**config.mk**
```make
export PLATFORM = asap7
export DESIGN_NAME = fp_add_normalizer
export DESIGN_NICKNAME = d
export VERILOG_FILES = /design/src/rtl/fp_add_normalizer.sv
export SDC_FILE = /design/constraint.sdc
export NUM_CORES = 1
export LEC_CHECK = 0
export BUFFER_PORTS_ARGS = -buffer_cell BUFx2_ASAP7_75t_R
export CAP_MARGIN = 20
export CORE_UTILIZATION = 60
export CORNER = BC
export DETAILED_ROUTE_END_ITERATION = 8
export PLACE_DENSITY = 0.83
export SLEW_MARGIN = 30
export SYNTH_ARGS = -nofsm -noshare
export SYNTH_HDL_FRONTEND = slang
export SYNTH_SLANG_ARGS = --single-unit
```
**constraint.sdc**
```tcl
# times in ps, capacitances in fF
create_clock -name clk -period 340 [get_ports clk]
set_input_delay 17 -clock clk [delete_from_list [all_inputs] [get_ports clk]]
set_output_delay 17 -clock clk [all_outputs]
set_load 1 [all_outputs]
```
**src/rtl/fp_add_normalizer.sv**
```systemverilog
// Back end of the sequential single-precision adder: left-renormalises the raw
// aligned sum one bit per cycle, rounds to nearest-even and packs the result.
module fp_add_normalizer #(
  parameter int EXP_W     = 8,
  parameter int FRAC_W    = 23,
  parameter int MAX_SHIFT = 25
) (
  input  logic                  clk,
  input  logic                  rst,
  input  logic                  in_valid,
  output logic                  in_ready,
  input  logic                  in_sign,
  input  logic [EXP_W-1:0]      in_exp,
  input  logic [FRAC_W+4:0]     in_mant,
  output logic                  out_valid,
  input  logic                  out_ready,
  output logic [EXP_W+FRAC_W:0] result,
  output logic                  ovf,
  output logic                  unf,
  output logic                  zero
);
  localparam int MW = FRAC_W + 5;
  localparam int EW = EXP_W + 2;
  localparam int RW = EXP_W + FRAC_W + 1;
  localparam int CW = $clog2(MAX_SHIFT + 1);
  localparam logic signed [EW-1:0] E_ZERO  = EW'(0);
  localparam logic signed [EW-1:0] E_ONE   = EW'(1);
  localparam logic signed [EW-1:0] E_MAX   = EW'((1 << EXP_W) - 1);
  localparam logic [CW-1:0]        CNT_MAX = CW'(MAX_SHIFT);

  typedef enum logic [1:0] {IDLE, NORM, ROUND, DONE} state_t;

  state_t                r_state, w_state_nxt;
  logic                  r_s, w_s_nxt;
  logic signed [EW-1:0]  r_e, w_e_nxt, w_e_rnd;
  logic [MW-1:0]         r_m, w_m_nxt;
  logic [CW-1:0]         r_cnt, w_cnt_nxt;
  logic [RW-1:0]         r_result, w_result_nxt;
  logic                  r_ovf, w_ovf_nxt;
  logic                  r_unf, w_unf_nxt;
  logic                  r_zero, w_zero_nxt;
  logic [FRAC_W+1:0]     w_mr;
  logic [FRAC_W-1:0]     w_frac;

  // Takes {hidden, frac, G, R, S}; returns {carry, hidden, frac} after RNE.
  function automatic logic [FRAC_W+1:0] rne_round(input logic [MW-2:0] mv);
    logic inc;
    inc = mv[2] & (mv[1] | mv[0] | mv[3]);
    return {1'b0, mv[MW-2:3]} + (FRAC_W+2)'(inc);
  endfunction

  assign in_ready  = (r_state == IDLE);
  assign out_valid = (r_state == DONE);
  assign result    = r_result;
  assign ovf       = r_ovf;
  assign unf       = r_unf;
  assign zero      = r_zero;

  always_comb begin
    w_state_nxt  = r_state;
    w_s_nxt      = r_s;
    w_e_nxt      = r_e;
    w_m_nxt      = r_m;
    w_cnt_nxt    = r_cnt;
    w_result_nxt = r_result;
    w_ovf_nxt    = r_ovf;
    w_unf_nxt    = r_unf;
    w_zero_nxt   = r_zero;
    w_mr         = rne_round(r_m[MW-2:0]);
    w_e_rnd      = r_e + (w_mr[FRAC_W+1] ? E_ONE : E_ZERO);
    // A rounding carry renormalises right by one; the fraction is then all zero.
    w_frac       = w_mr[FRAC_W+1] ? w_mr[FRAC_W:1] : w_mr[FRAC_W-1:0];
    unique case (r_state)
      IDLE: begin
        if (in_valid) begin
          w_s_nxt     = in_sign;
          w_e_nxt     = $signed({2'b00, in_exp});
          w_m_nxt     = in_mant;
          w_cnt_nxt   = '0;
          w_ovf_nxt   = 1'b0;
          w_unf_nxt   = 1'b0;
          w_zero_nxt  = 1'b0;
          w_state_nxt = NORM;
        end
      end
      NORM: begin
        if (r_e == E_MAX) begin
          w_result_nxt = {r_s, {EXP_W{1'b1}}, r_m[MW-3:3]};
          w_ovf_nxt    = 1'b0;
          w_unf_nxt    = 1'b0;
          w_zero_nxt   = 1'b0;
          w_state_nxt  = DONE;
        end else if (r_m == '0) begin
          w_result_nxt = '0;
          w_zero_nxt   = 1'b1;
          w_state_nxt  = DONE;
        end else if (r_m[MW-1]) begin
          w_m_nxt     = {1'b0, r_m[MW-1:2], r_m[1] | r_m[0]};
          w_e_nxt     = r_e + E_ONE;
          w_state_nxt = ROUND;
        end else if (r_m[MW-2]) begin
          w_state_nxt = ROUND;
        end else if ((r_e <= E_ONE) || (r_cnt == CNT_MAX)) begin
          // No denormals: anything that cannot reach a normal exponent flushes.
          w_result_nxt = {r_s, {(RW-1){1'b0}}};
          w_unf_nxt    = 1'b1;
          w_state_nxt  = DONE;
        end else begin
          w_m_nxt   = {r_m[MW-2:0], 1'b0};
          w_e_nxt   = r_e - E_ONE;
          w_cnt_nxt = r_cnt + CW'(1);
        end
      end
      ROUND: begin
        if (w_e_rnd >= E_MAX) begin
          w_result_nxt = {r_s, {EXP_W{1'b1}}, {FRAC_W{1'b0}}};
          w_ovf_nxt    = 1'b1;
        end else begin
          w_result_nxt = {r_s, w_e_rnd[EXP_W-1:0], w_frac};
        end
        w_e_nxt     = w_e_rnd;
        w_state_nxt = DONE;
      end
      DONE: begin
        if (out_ready) w_state_nxt = IDLE;
      end
      default: w_state_nxt = IDLE;
    endcase
  end

  always_ff @(posedge clk) begin
    if (rst) begin
      r_state  <= IDLE;
      r_result <= '0;
      r_ovf    <= 1'b0;
      r_unf    <= 1'b0;
      r_zero   <= 1'b0;
    end else begin
      r_state  <= w_state_nxt;
      r_result <= w_result_nxt;
      r_ovf    <= w_ovf_nxt;
      r_unf    <= w_unf_nxt;
      r_zero   <= w_zero_nxt;
    end
  end

  // Working registers are only read after IDLE has reloaded them.
  always_ff @(posedge clk) begin
    r_s   <= w_s_nxt;
    r_e   <= w_e_nxt;
    r_m   <= w_m_nxt;
    r_cnt <= w_cnt_nxt;
  end

endmodule

```
[Word level (Yosys, flattened, before mapping)]
Cells that the tools add are included.
Cells by class
  add/subtract/negate cells: 5
  multipliers: 0
  divide/modulo/power cells: 0
  order comparisons: 2
  equality and inequality tests: 25
  shift-type cells: 0
  muxes and demuxes: 51
  bitwise gates (word level): 3
  reduce and logical (&&, ||, !) cells: 16
Operators with widths (number)
  $mux W32: 5
  $mux W28: 3
  $mux W27: 3
  $pmux W32 S2: 1
  $mux W10: 6
  $pmux W28 S2: 1
  $mux W31: 1
  $mux W5: 6
  $pmux W10 S3: 1
  $logic_not A28 Y1: 1
  $add A24 B1 Y25: 1
  $mux W23: 1
  $ne A3 B3 Y1 const B: 7
  $reduce_and A6 Y1: 3
  $ne A2 B2 Y1 const B: 8
  $mux W2: 7
  $ne A4 B4 Y1 const B: 3
  $reduce_and A4 Y1: 3
  $mux W1: 11
  $add A10 B2 Y10: 1
  $add A10 B2 Y10 const B: 1
  $eq A10 B9 Y1 const B: 1
  $ge A10 B9 Y1 const B: 1
  $le A10 B2 Y1 const B: 1
  other kinds (20): 25
Word-level totals
  bits in registers: 81
  latch bits: 0
  memory bits (writable): 0
  memory bits (read-only): 0
  input port bits: 41
  output and inout bits: 37
  word-level logic and storage cells: 112
  memories: 0

[Logic depth before layout (Yosys ltp)]
Gate-level depths: netlist (run 1).
  word-level depth: 9
  depth in mapped cells: 11
  gate-level depth less buffers: 7

[Worst setup path after synthesis (run 1)]
No wires, ideal clock.
  kind: reg2reg
  from: register r_m[4]
  to: register r_result[14], in the netlist result[14]
  setup time: 15.4 ps
  data arrival time: 269.9 ps
  data required time: 324.6 ps
  slack: 54.7 ps
  cell stages (with the launch flop): 10
  buffers on the path: 2
  clock period less this slack: 285.3 ps
  cells stage by stage: DFFHQNx1 OR5x1 OR4x1 BUFx6f OR3x1 OR4x1 AND2x4 BUFx3 AO221x1 NAND2x1
Between the ends
  longest elaborated chain between the ends: 6
  elaborated cells between the ends (all ways): 14
  classes of those cells: 2 x add/sub; 1 x order compare; 3 x eq/ne; 6 x mux; 2 x reduce/logical
RTL lines
  start, declared: RTL line 36  | logic [MW-1:0] r_m, w_m_nxt;
  start signal, assigned: RTL line 151  | r_m <= w_m_nxt;
  $add A24 B1 Y25: RTL line 49  | return {1'b0, mv[MW-2:3]} + (FRAC_W+2)'(inc);
  $mux W1: RTL line 70  | w_e_rnd = r_e + (w_mr[FRAC_W+1] ? E_ONE : E_ZERO);
  $add A10 B2 Y10: RTL line 70
  $ge A10 B9 Y1: RTL line 115  | if (w_e_rnd >= E_MAX) begin
  $mux W31: RTL line 115
  $pmux W32 S2: RTL line 73  | unique case (r_state)
  end signal, assigned: RTL line 140  | r_result <= w_result_nxt;
  end, declared: RTL line 38  | logic [RW-1:0] r_result, w_result_nxt;
Parallel ways exist; a longest one is shown, timed or not.
A chain may end at the register's enable or synchronous reset.

[Worst setup path after layout (run 1)]
  from: register r_m[7]
  to: register r_result[8], in the netlist result[8]
The elaborated chain is that of the path after synthesis.

==> metrics.md, run 1 <==
| Metric | Value |
|---|---|
| P_int | `0.00130 W` |
| Largest net degree at the start of global routing | `35` |
| Initial core utilization | `61.7%` |
| Clk network pwr share | `12.2%` |
| Bufs on Longest Clock Path | `2` |
| Vias in the first global route | `6225` |
| Fin crit period | `311 ps` |
| Vias per cell | `7.98` |
| Post-synthesis sequential area ratio | `27.9%` |
| Post-CTS Setup Bufs | `0` |
| First-pass GRT wire length | `3.05 mm` |
| Synth area leaders | `DFFHQNx1, AO21x1, OA21x2, AO221x1, AND3x1` |
| VDD IR max | `8.60 mV` |
| GRT Util Overall | `12.0%` |
| R2R Path Start | `r_m[7]$_DFFE_PP_` |
| Routability cong. | `0.589` |
| Total Wirelength | `1.91 mm` |
| # diodes | `0` |
| Hold crit path type | `in -> reg` |
| Yosys top cell by area | `DFFHQNx1` |
| Area Growth Syn to Fin | `12.0%` |
| Synthesized area | `84.7 µm²` |
| Post_cts resized | `0` |
| Grt ovf | `0` |
| Nets | `832` |
| Synth warn | `1` |
| Layout cell share with drive strength beyond 1 | `38.1%` |
| Unique masters post-synth | `40` |
| Port Buffers | `77` |
| CTS clock-pin slew for the worst setup and hold paths | `20 ps` |
| Worst Path Max Fanout | `24` |
| Number of CTS-inserted buffers | `9` |
| TritonRoute pass-1 iters | `4` |
| Combinational share of power | `52.4%` |
| Non-Filler Cell Area, Final | `94.8 µm²` |
| Post-DP Area | `90.1 µm²` |
| Crit. End Element | `flop` |
| CTS root buf | `BUFx4` |
| Slew headroom | `54.1%` |
| RSZ-0062 raised after global routing | `no` |
| Vias | `7032` |
| Max-cap check violation count | `0` |
| Hold_buf cts | `39` |
| Post-synth top area share | `27.9%` |
| Syn nets | `736` |
| Post-detail-place hpwl | `1.39 mm` |
| Clk_skew | `3.50 ps` |
| Critical Path AT | `347 ps` |
| CP Launch Type | `flop` |
| Die ar. | `193 µm²` |
| Pwr dens | `22700 mW/mm²` |
| CP endpoint | `result[8]$_SDFFE_PP0P_` |
| CP startpoint | `r_m[7]$_DFFE_PP_` |
| Max Slew Vio Count | `0` |
| Final hold vios | `0` |
| Sw frac | `39.6%` |
| Share of total power in sequential cells | `35.4%` |
| Number of DRC markers in iteration 0 | `234` |
| Average wire per standard cell | `2.17 µm` |
| R2R cell count | `9` |
| Post-DRT Antenna Nets | `0` |
| HP Start | `in_exp[4]` |
| RR Endpoint | `result[8]$_SDFFE_PP0P_` |
| Switching power | `0.000853 W` |
| Syn avg cell area | `0.122 µm²` |
| CTS tree | `done` |
| CP required | `376 ps` |
| Row count | `43` |
| Die Width | `13.9 µm` |
| # DRC | `0` |
| TNS Setup | `0 ps` |
| Main flop type after synthesis | `DFFHQNx1` |
| Clk sink count | `81` |
| Core area | `137 µm²` |
| Mapped Cells | `695` |
| Final setup fails | `0` |
| Die height | `13.9 µm` |
| Crit Path Category | `reg -> reg` |
| Slew @ Worst Pin | `147 ps` |
| Leakage | `56.2 nW` |
| Number of I/O pins | `78` |
| FMAX | `3220 MHz` |
| Reg2reg setup slack | `29 ps` |
| H-tree Lvls | `3` |
| Fraction of registers with async set/reset | `0%` |
| Clock Latency Late Sink | `49 ps` |
| Status | `finished, final reports clean` |
| Flops & latches, synth | `81` |
| Fin crit share | `91.4%` |
worst min-delay path by stage:
stage / end / cells after the start
6_report: r_e[4]$_DFFE_PP_ / 3
5_1_grt: r_e[4]$_DFFE_PP_ / 3
4_1_cts: r_e[4]$_DFFE_PP_ / 3
3_5_place_dp: r_s$_DFFE_PP_ / 2
3_3_place_gp: r_s$_DFFE_PP_ / 2
2_1_floorplan: r_s$_DFFE_PP_ / 1
placed cells by master (no fill, tap or decap), types with 3 or more instances in the layout:
master / synthesis / final
AO21x1: 79 / 79
DFFHQNx1: 81 / 81
AOI22x1: 5 / 5
OAI21x1: 14 / 14
NOR3x1: 6 / 6
OR4x1: 9 / 9
XNOR2x2: 22 / 22
BUFx4: 1 / 9
INVx1: 82 / 82
OA211x2: 5 / 5
AOI221x1: 17 / 17
AND4x1: 11 / 11
OR5x1: 5 / 5
AND3x1: 42 / 42
AND2x2: 20 / 20
NAND2x1: 28 / 28
BUFx2: 36 / 117
OR2x2: 23 / 23
OA31x2: 3 / 3
AOI21x1: 13 / 13
AND5x1: 3 / 3
OA22x2: 5 / 5
OR3x1: 29 / 29
AO221x1: 37 / 37
AO32x1: 10 / 10
NOR2x1: 16 / 16
BUFx3: 11 / 27
OA21x2: 57 / 57
layout make-up:
| cell class | count | area, µm² |
|---|---|---|
| multi-input combinational | 474 | 52.4 |
| fill | 654 | 42.5 |
| sequential | 81 | 23.6 |
| timing repair buffer | 143 | 10.8 |
| inverter | 82 | 3.59 |
| tap | 86 | 2.51 |
| clock buffer | 12 | 1.66 |
| clock inverter | 3 | 0.248 |
layer usage:
layer,vias to the layer above,global-route usage (%),routed length (µm)
M7,-,0,0
M6,0,0,0
M5,0,3.19,54
M4,57,2.40,257
M3,641,22.1,871
M2,3643,30.8,727
M1,2691,-,-
kinds of logic after synthesis:
| logic type | count (synthesis) | share of synthesized area [%] |
|---|---|---|
| AOI/OAI and AO/OA | 252 | 35.4 |
| and+or+nand+nor | 197 | 21.7 |
| buffers and inverters | 140 | 10.2 |
| DFF | 81 | 27.9 |
| xor gates and xnor gates | 25 | 4.75 |
Yosys cell counts, types with 3 or more instances:
cell type,instances
XNOR2x2,22
AND5x1,3
AO21x1,79
BUFx2,36
OAI21x1,14
AOI21x1,13
OR2x2,23
BUFx3,11
OA22x2,5
NAND2x1,28
AND4x1,11
AND2x2,20
BUFx6f,8
OR5x1,5
NOR3x1,6
NOR2x1,16
AOI22x1,5
DFFHQNx1,81
OA31x2,3
INVx1,82
OA21x2,57
OR4x1,9
OR3x1,29
OA211x2,5
AO32x1,10
AO221x1,37
AND3x1,42
AOI221x1,17
sequential cells by signal, summed over array words and instances (netlist names):
signal	cells
ovf	1
r_cnt	5
r_e	10
r_m	28
r_s	1
r_state	2
result	32
unf	1
zero	1
metrics by stage:
stage	instances	power, W	hold WS [ps]	utilization (%)	worst slack [ps]
global placement	827	0.00186	32.5	65.6	44.0
CTS	881	0.00214	1.25	69.1	37.8
floorplan	695	0.00173	20.6	-	54.7
detailed placement	827	0.00188	32.8	65.6	42.4
global route	881	0.00222	0.707	69.1	29.1
finish	881	0.00215	2.06	69.1	29.3
worst max-delay path, stage by stage, from the launching register on:
cell      delay [ps]
DFFHQNx1          52
OR4x1             39
OR4x1             48
BUFx3             28
NOR3x1            24
OR3x1             20
OAI21x1            8
BUFx3             25
AO32x1            32
AOI221x1          11
power groups by stage:
| stage | registers [W] | logic [W] | clock network (W) |
|---|---|---|---|
| after detailed placement | 0.000773 | 0.00111 | 0 |
| after CTS | 0.000757 | 0.00112 | 0.000262 |
| after floorplan | 0.000722 | 0.00101 | 0 |
| after global routing | 0.000770 | 0.00117 | 0.000274 |
| after global placement | 0.000769 | 0.00109 | 0 |
| final | 0.000762 | 0.00113 | 0.000263 |
Note: power is estimated with default switching activity, not from simulation.
==> inputs of run 2 (changes only) <==
BUFFER_PORTS_ARGS = -buffer_cell BUFx3_ASAP7_75t_R   (was -buffer_cell BUFx2_ASAP7_75t_R)
==> run 2 against run 1 <==
Net effect: non-clock buffer count up 3; combinational power barely moved; global-route usage barely moved; wire length grew 0.16%; final cell count grew 0.45%; worst hold slack got worse by 0.63 ps; first-iteration DRC count increased by 3.8%; clock-buffer cell count rose by 3; fmax increased by 0.40%; core utilization rose by 1.2 points; largest cell class unchanged; highest routed layer unchanged.
==> metrics.md, run 2 (synthesized netlist as in run 1, its figures left out) <==
| Metric | Value |
|---|---|
| GRT Util Overall | `12.0% (+0.046 points)` |
| Max reg flops | `32 (unchanged)` |
| Critical path, cell by cell | `OR4x1 -> OR4x1 -> BUFx3 -> OA31x2 -> OR3x1 -> OA21x2 -> OR3x1 -> AOI21x1` |
| Number of I/O pins | `78 (unchanged)` |
| Slew @ Worst Pin | `116 ps (-31.1 ps)` |
| Leakage | `58.6 nW (+4.3%)` |
| Critical Path AT | `345 ps (-2 ps)` |
| CP required | `376 ps (about the same)` |
| # diodes | `0 (unchanged)` |
| RSZ-0062 raised after global routing | `no` |
| M4 wire len | `286 µm (+11%)` |
| Utilization after layout | `70.3% (+1.2 points)` |
| Max Slew Vio Count | `0 (unchanged)` |
| Non-Filler Cell Area, Final | `96.5 µm² (+1.8%)` |
| TNS Setup | `0 ps (unchanged)` |
| Port Buffers | `77 (unchanged)` |
| TritonRoute pass-1 iters | `4 (unchanged)` |
| # DRC | `0 (unchanged)` |
| Number of DRC markers in iteration 0 | `243 (+3.8%)` |
| Hold crit path type | `in -> reg` |
| Final setup fails | `0 (unchanged)` |
| Hold_buf cts | `39 (unchanged)` |
| Post-DRT Antenna Nets | `0 (unchanged)` |
| Largest stage delay, worst path | `55 ps (+3 ps)` |
| Crit Path Category | `reg -> reg` |
| Core area | `137 µm² (unchanged)` |
| Fin crit share | `91.0% (-0.37 points)` |
| Clk sink count | `81 (unchanged)` |
| Layout cell share with drive strength beyond 1 | `38.4% (+0.31 points)` |
| Initial core utilization | `61.7% (unchanged)` |
| Total Wirelength | `1.91 mm (+0.16%)` |
| Die height | `13.9 µm (unchanged)` |
| Pwr dens | `22900 mW/mm² (+0.74%)` |
| Bufs on Longest Clock Path | `2 (unchanged)` |
| Clock Latency Late Sink | `49 ps (about the same)` |
| M3 WL | `858 µm (-1.5%)` |
| Crit path buf inv count | `1 (-1)` |
| Share of total power in sequential cells | `34.4% (-1.0 points)` |
| Worst Path Max Fanout | `10 (-58%)` |
| Die Width | `13.9 µm (unchanged)` |
| Sw frac | `38.7% (-0.89 points)` |
| Number of CTS-inserted buffers | `9 (unchanged)` |
| Switching power | `0.000855 W (+0.23%)` |
| CP delay by family, top | `simple AND/OR/NAND/NOR gates` |
| Fin crit period | `309 ps (-1.25 ps)` |
| Post-route M2 wirelength | `695 µm (-4.4%)` |
| VDD IR max | `8.54 mV (-0.68%)` |
| Commonest non-fill, non-tap cell in the layout | `BUFx3` |
| Clk network pwr share | `13.4% (+1.2 points)` |
| Final hold vios | `0 (unchanged)` |
| Commonest non-fill, non-tap cells in the layout | `BUFx3, INVx1, DFFHQNx1, AO21x1, OA21x2` |
| CTS clock-pin slew for the worst setup and hold paths | `20 ps (about the same)` |
| CTS root buf | `BUFx4` |
| FMAX | `3230 MHz (+0.40%)` |
| Vias per cell | `7.89 (-1.1%)` |
| Crit path max-delay cell type | `OR4x1` |
| Area Growth Syn to Fin | `14.0%` |
| Vias | `6984 (-0.68%)` |
| Post-DP Area | `91.3 µm² (+1.3%)` |
| P_int | `0.00135 W (+4.0%)` |
| CP Launch Type | `flop` |
| Post_cts resized | `0 (unchanged)` |
| Clk_skew | `3.83 ps (+0.331 ps)` |
| Post-CTS Setup Bufs | `0 (unchanged)` |
| Crit. End Element | `flop` |
| Row count | `43 (unchanged)` |
| Nets | `835 (+0.36%)` |
| Max-cap check violation count | `0 (unchanged)` |
| H-tree Lvls | `3 (unchanged)` |
| Vias in the first global route | `6225 (unchanged)` |
| Average wire per standard cell | `2.16 µm (-0.30%)` |
| Slew headroom | `63.9% (+9.7 points)` |
| Post-detail-place hpwl | `1.39 mm (-0.57%)` |
| Combinational share of power | `52.2% (-0.2 points)` |
| First-pass GRT wire length | `3.05 mm (about the same)` |
| Die ar. | `193 µm² (unchanged)` |
| Routability cong. | `0.595 (+1.1%)` |
| Largest net degree at the start of global routing | `35 (unchanged)` |
| Status | `finished, final reports clean` |
| CTS tree | `done` |
| Grt ovf | `0 (unchanged)` |
[run 2: changes by cell type in the layout (fill, tap and decap cells not counted)]
cell    change
BUFx3      +78
BUFx2      -75
BUFx4f      +2
INVx3       -2
BUFx12      +1
INVx5       -1
INVx6       +1
[run 2: metal layers]
layer	global-route usage, %	share of wire, %	up-vias
M1	-	-	2697
M2	29.8	36	3570
M3	21.9	45	642
M4	3.30	15	75
M5	3.90	3.9	0
M6	0	0	0
M7	0	0	-
[run 2: cell type report]
type | instances | area, µm²
clock buffers | 15 | 2.13
clock inverters | 1 | 0.117
fillers | 670 | 40.8
inverters | 82 | 3.59
multi-input cells | 474 | 52.4
flip-flops and latches | 81 | 23.6
well taps | 86 | 2.51
repair buffers | 146 | 12.2
[run 2: power by group through the flow]
| stage | clock network [W] | logic (W) | registers (W) |
|---|---|---|---|
| after floorplan | 0 | 0.00101 | 0.000722 |
| after global placement | 0 | 0.00112 | 0.000769 |
| after detailed placement | 0 | 0.00113 | 0.000772 |
| after CTS | 0.000296 | 0.00114 | 0.000757 |
| after global routing | 0.000307 | 0.00120 | 0.000769 |
| final | 0.000295 | 0.00115 | 0.000761 |
[run 2: through the flow]
step	hold slack (ps)	worst slack [ps]	total power (W)	instances
floorplan	20.6	54.7	0.00173	695
finish	1.43	30.5	0.00221	885
global route	0.422	27.3	0.00227	885
global placement	31.6	42.5	0.00188	828
CTS	0.213	34.1	0.00220	883
detailed placement	32.2	37.0	0.00190	828
[run 2: path summary, 6_finish.rpt]
kind / from / endpoint / slack (ps) / cells past startpoint
setup / recovery: r_m[10]$_DFFE_PP_ / result[27]$_SDFFE_PP0P_ / 31 / 8
hold / removal: rst / result[8]$_SDFFE_PP0P_ / 1 / 2
setup reg to reg: r_m[10]$_DFFE_PP_ / result[27]$_SDFFE_PP0P_ / 31 / 8
hold reg to reg: unf$_SDFFE_PP0P_ / unf$_SDFFE_PP0P_ / 39 / 1
==> inputs of run 3 (changes only) <==
ABC_AREA = 1   (was unset)
CTS_CLUSTER_SIZE = 16   (was unset)
==> run 3 against run 2 <==
Net effect: fmax fell by 0.36%; critical path type unchanged; critical path depth rose by 6; design area rose by 6.0%; global-route usage fell by 0.62 points; synthesized cell count rose by 17%; clock skew fell by 0.67 ps; clock power fell by 14%; synthesized area rose by 8.4%; sequential power rose by 16%; wire length fell by 0.84%; via count fell by 0.67%.
==> metrics.md, run 3 <==
| Metric | Value |
|---|---|
| Fraction of registers with async set/reset | `0% (unchanged)` |
| Post-synthesis adder-cell area fraction | `0% (unchanged)` |
| HP Start | `in_exp[0]` |
| Clock Latency Late Sink | `49 ps (about the same)` |
| # DRC | `0 (unchanged)` |
| H-tree Lvls | `3 (unchanged)` |
| Area Growth Syn to Fin | `11.5%` |
| Total Wirelength | `1.90 mm (-0.84%)` |
| Die ar. | `206 µm² (+7.1%)` |
| Post-DRT Antenna Nets | `0 (unchanged)` |
| Die Width | `14.4 µm (+3.5%)` |
| R2R cell count | `14 (+6)` |
| Number of DRC markers in iteration 0 | `165 (-32%)` |
| RR Endpoint | `result[13]$_SDFFE_PP0P_` |
| Initial core utilization | `61.3% (-0.34 points)` |
| Hold_buf cts | `16 (-59%)` |
| Non-Filler Cell Area, Final | `102 µm² (+6.0%)` |
| Max reg flops | `32 (unchanged)` |
| Syn nets | `852 (+16%)` |
| Max-cap check violation count | `0 (unchanged)` |
| Reg2reg setup slack | `29 ps (about the same)` |
| Clk_skew | `3.16 ps (-0.673 ps)` |
| DP Worst Slack | `27.3 ps (-9.73 ps)` |
| Post-synthesis simple-gate area fraction | `32.6% (+11 points)` |
| Post-synth top area share | `25.7% (-2.2 points)` |
| CTS clock-pin slew for the worst setup and hold paths | `18 ps (-2 ps)` |
| Vias per cell | `7.06 (-11%)` |
| Max Slew Vio Count | `0 (unchanged)` |
| Leakage | `65.3 nW (+11%)` |
| Hold Path End | `r_e[0]$_DFFE_PP_` |
| Pwr dens | `30800 mW/mm² (+34%)` |
| Main flop type after synthesis | `DFFHQNx1` |
| VDD IR max | `8.15 mV (-4.6%)` |
| Fin crit share | `91.4% (+0.33 points)` |
| Largest stage delay, worst path | `59 ps (+4 ps)` |
| Post-synthesis sequential area ratio | `25.7% (-2.2 points)` |
| Grt ovf | `0 (unchanged)` |
| Filler cell count | `808 (+21%)` |
| Post_cts resized | `0 (unchanged)` |
| Post-DP Area | `99.3 µm² (+8.8%)` |
| Placed Cells | `952 (+15%)` |
| Largest net degree at the start of global routing | `53 (+51%)` |
| CTS root buf | `BUFx4` |
| Status | `finished, final reports clean` |
| Number of I/O pins | `78 (unchanged)` |
| Crit Path Category | `reg -> reg` |
| First-pass GRT wire length | `3.09 mm (+1.3%)` |
| Crit path buf inv count | `2 (+1)` |
| Final hold vios | `0 (unchanged)` |
| Unique masters post-synth | `35 (-13%)` |
| Average wire per standard cell | `1.93 µm (-11%)` |
| Critical path, cell by cell | `NOR2x2 -> NAND2x1 -> NOR2x1 -> NAND2x2 -> NOR2x2 -> INVx1 -> NOR2x1 -> NOR2x1 -> NAND2x1 -> NOR3x1 -> OAI21x1 -> BUFx6f -> NAND2x1 -> AOI21x1` |
| Clk sink count | `81 (unchanged)` |
| Hold crit path type | `in -> reg` |
| Post-detail-place hpwl | `1.42 mm (+2.3%)` |
| Nets | `930 (+11%)` |
| Post-synth top cells | `NAND2x1, INVx1, DFFHQNx1, NOR2x1, AO21x1` |
| CP required | `388 ps (+12 ps)` |
| CP delay by family, top | `simple AND/OR/NAND/NOR gates` |
| Bufs on Longest Clock Path | `2 (unchanged)` |
| R2R Path Start | `r_m[11]$_DFFE_PP_` |
| Flops & latches, synth | `81 (unchanged)` |
| RSZ-0062 raised after global routing | `no` |
| FMAX | `3220 MHz (-0.36%)` |
| Crit. End Element | `flop` |
| Worst Path Max Fanout | `24 (+14)` |
| Largest family of logic cells by synthesized area | `simple AND/OR/NAND/NOR gates` |
| Layout cell share with drive strength beyond 1 | `30.1% (-8.3 points)` |
| CTS tree | `done` |
| Core area | `150 µm² (+9.0%)` |
| Final setup fails | `0 (unchanged)` |
| GRT Util Overall | `11.4% (-0.62 points)` |
| CP Launch Type | `flop` |
| Count leader, synth | `NAND2x1` |
| TNS Setup | `0 ps (unchanged)` |
| Worst setup margin | `29.4 ps (-1.13 ps)` |
| Crit path max-delay cell type | `DFFHQNx1` |
| Synthesized area | `91.7 µm² (+8.4%)` |
| Syn avg cell area | `0.113 µm² (-7.1%)` |
| TritonRoute pass-1 iters | `3 (-1)` |
| Yosys top cell by area | `DFFHQNx1` |
| Vias | `6937 (-0.67%)` |
| Final non-filler cell total | `983 (+11%)` |
| Commonest non-fill, non-tap cells in the layout | `NAND2x1, INVx1, BUFx3, DFFHQNx1, NOR2x1` |
| Worst Hold Depth | `5 (+3)` |
| Row count | `45 (+4.7%)` |
| Slew headroom | `64.8% (+0.96 points)` |
| Synth area leaders | `DFFHQNx1, NAND2x1, NOR2x1, AOI21x1, OAI21x1` |
| Utilization after layout | `68.4% (-1.9 points)` |
| Critical Path AT | `358 ps (+13 ps)` |
| Vias in the first global route | `6666 (+7.1%)` |
| XOR/XNOR share of the synthesized area | `4.56% (-0.19 points)` |
| Routability cong. | `0.562 (-5.6%)` |
| Post-CTS Setup Bufs | `0 (unchanged)` |
| # diodes | `0 (unchanged)` |
| Number of CTS-inserted buffers | `9 (unchanged)` |
| Port Buffers | `77 (unchanged)` |
| Synth warn | `1 (unchanged)` |
| Compound-Gate Fraction of Synth Area | `27.9% (-7.5 points)` |
| Die height | `14.4 µm (+3.5%)` |
| Commonest non-fill, non-tap cell in the layout | `NAND2x1` |
| Slew @ Worst Pin | `113 ps (-3.06 ps)` |
| Fin crit period | `311 ps (+1.13 ps)` |
| Mapped Cells | `811 (+17%)` |
run 3: cell count changes after synthesis, moves of 34 or more:
| cell | previous run | this run |
|---|---|---|
| NAND2x1 | 28 | 118 |
| NOR2x1 | 16 | 68 |
| AOI21x1 | 13 | 50 |
| AO221x1 | 37 | 1 |
| OAI21x1 | 14 | 48 |
run 3: power breakdown:
part | internal (W) | switching (W)
logic | 0.000898 | 0.00111
registers | 0.000688 | 0.000196
clock network | 0.000125 | 0.000130
total | 0.00171 | 0.00144
run 3: layout make-up:
cell class | instances | area, µm² | share of cell area (%)
Multi-Input combinational cell | 578 | 59.7 | 58.4
Sequential cell | 81 | 23.6 | 23.1
Tap cell | 90 | 2.62 | 2.57
Clock inverter | 1 | 0.0729 | 0.0713
Timing Repair Buffer | 111 | 9.65 | 9.44
Clock buffer | 14 | 1.74 | 1.70
Inverter | 108 | 4.88 | 4.78
run 3: cell families (layout without fill, tap and decap cells):
group / count (synthesis) / in the layout
buffers and inverters: 152 / 234
xor gates and xnor gates: 26 / 26
DFF: 81 / 81
AOI/OAI and AO/OA: 233 / 233
and+or+nand+nor: 319 / 319
run 3: through the flow:
step | power [W] | hold slack, ps
2_1_floorplan | 0.00263 | 20.6
3_3_place_gp | 0.00286 | 31.9
3_5_place_dp | 0.00289 | 32.1
4_1_cts | 0.00314 | 2.17
5_1_grt | 0.00325 | 1.24
6_report | 0.00315 | 3.74
run 3: how the worst max path moves through the flow:
stage	start	endpoint	slack [ps]	cells after the start
CTS	r_m[11]$_DFFE_PP_	result[9]$_SDFFE_PP0P_	32	14
global route	r_m[15]$_DFFE_PP_	result[13]$_SDFFE_PP0P_	18	14
floorplan	r_m[2]$_DFFE_PP_	result[0]$_SDFFE_PP0P_	48	14
global placement	r_m[11]$_DFFE_PP_	result[12]$_SDFFE_PP0P_	32	14
detailed placement	r_m[11]$_DFFE_PP_	result[9]$_SDFFE_PP0P_	27	14
finish	r_m[11]$_DFFE_PP_	result[13]$_SDFFE_PP0P_	29	14
run 3: worst reg2reg max path, delay by kind of cell (launching register included):
family                 cells  stage delay (ps)
AOI/OAI and AO/OA          2               19
and+or+nand+nor           10              182
DFF                        1               59
buffers and inverters      2               50
run 3: layer usage:
metal | vias to the layer above | wire length, µm | track usage (%)
M7 | - | 0 | 0
M6 | 0 | 0 | 0
M5 | 0 | 48 | 3.01
M4 | 53 | 175 | 2.36
M3 | 388 | 984 | 24.4
M2 | 3706 | 689 | 25.0
M1 | 2790 | - | -
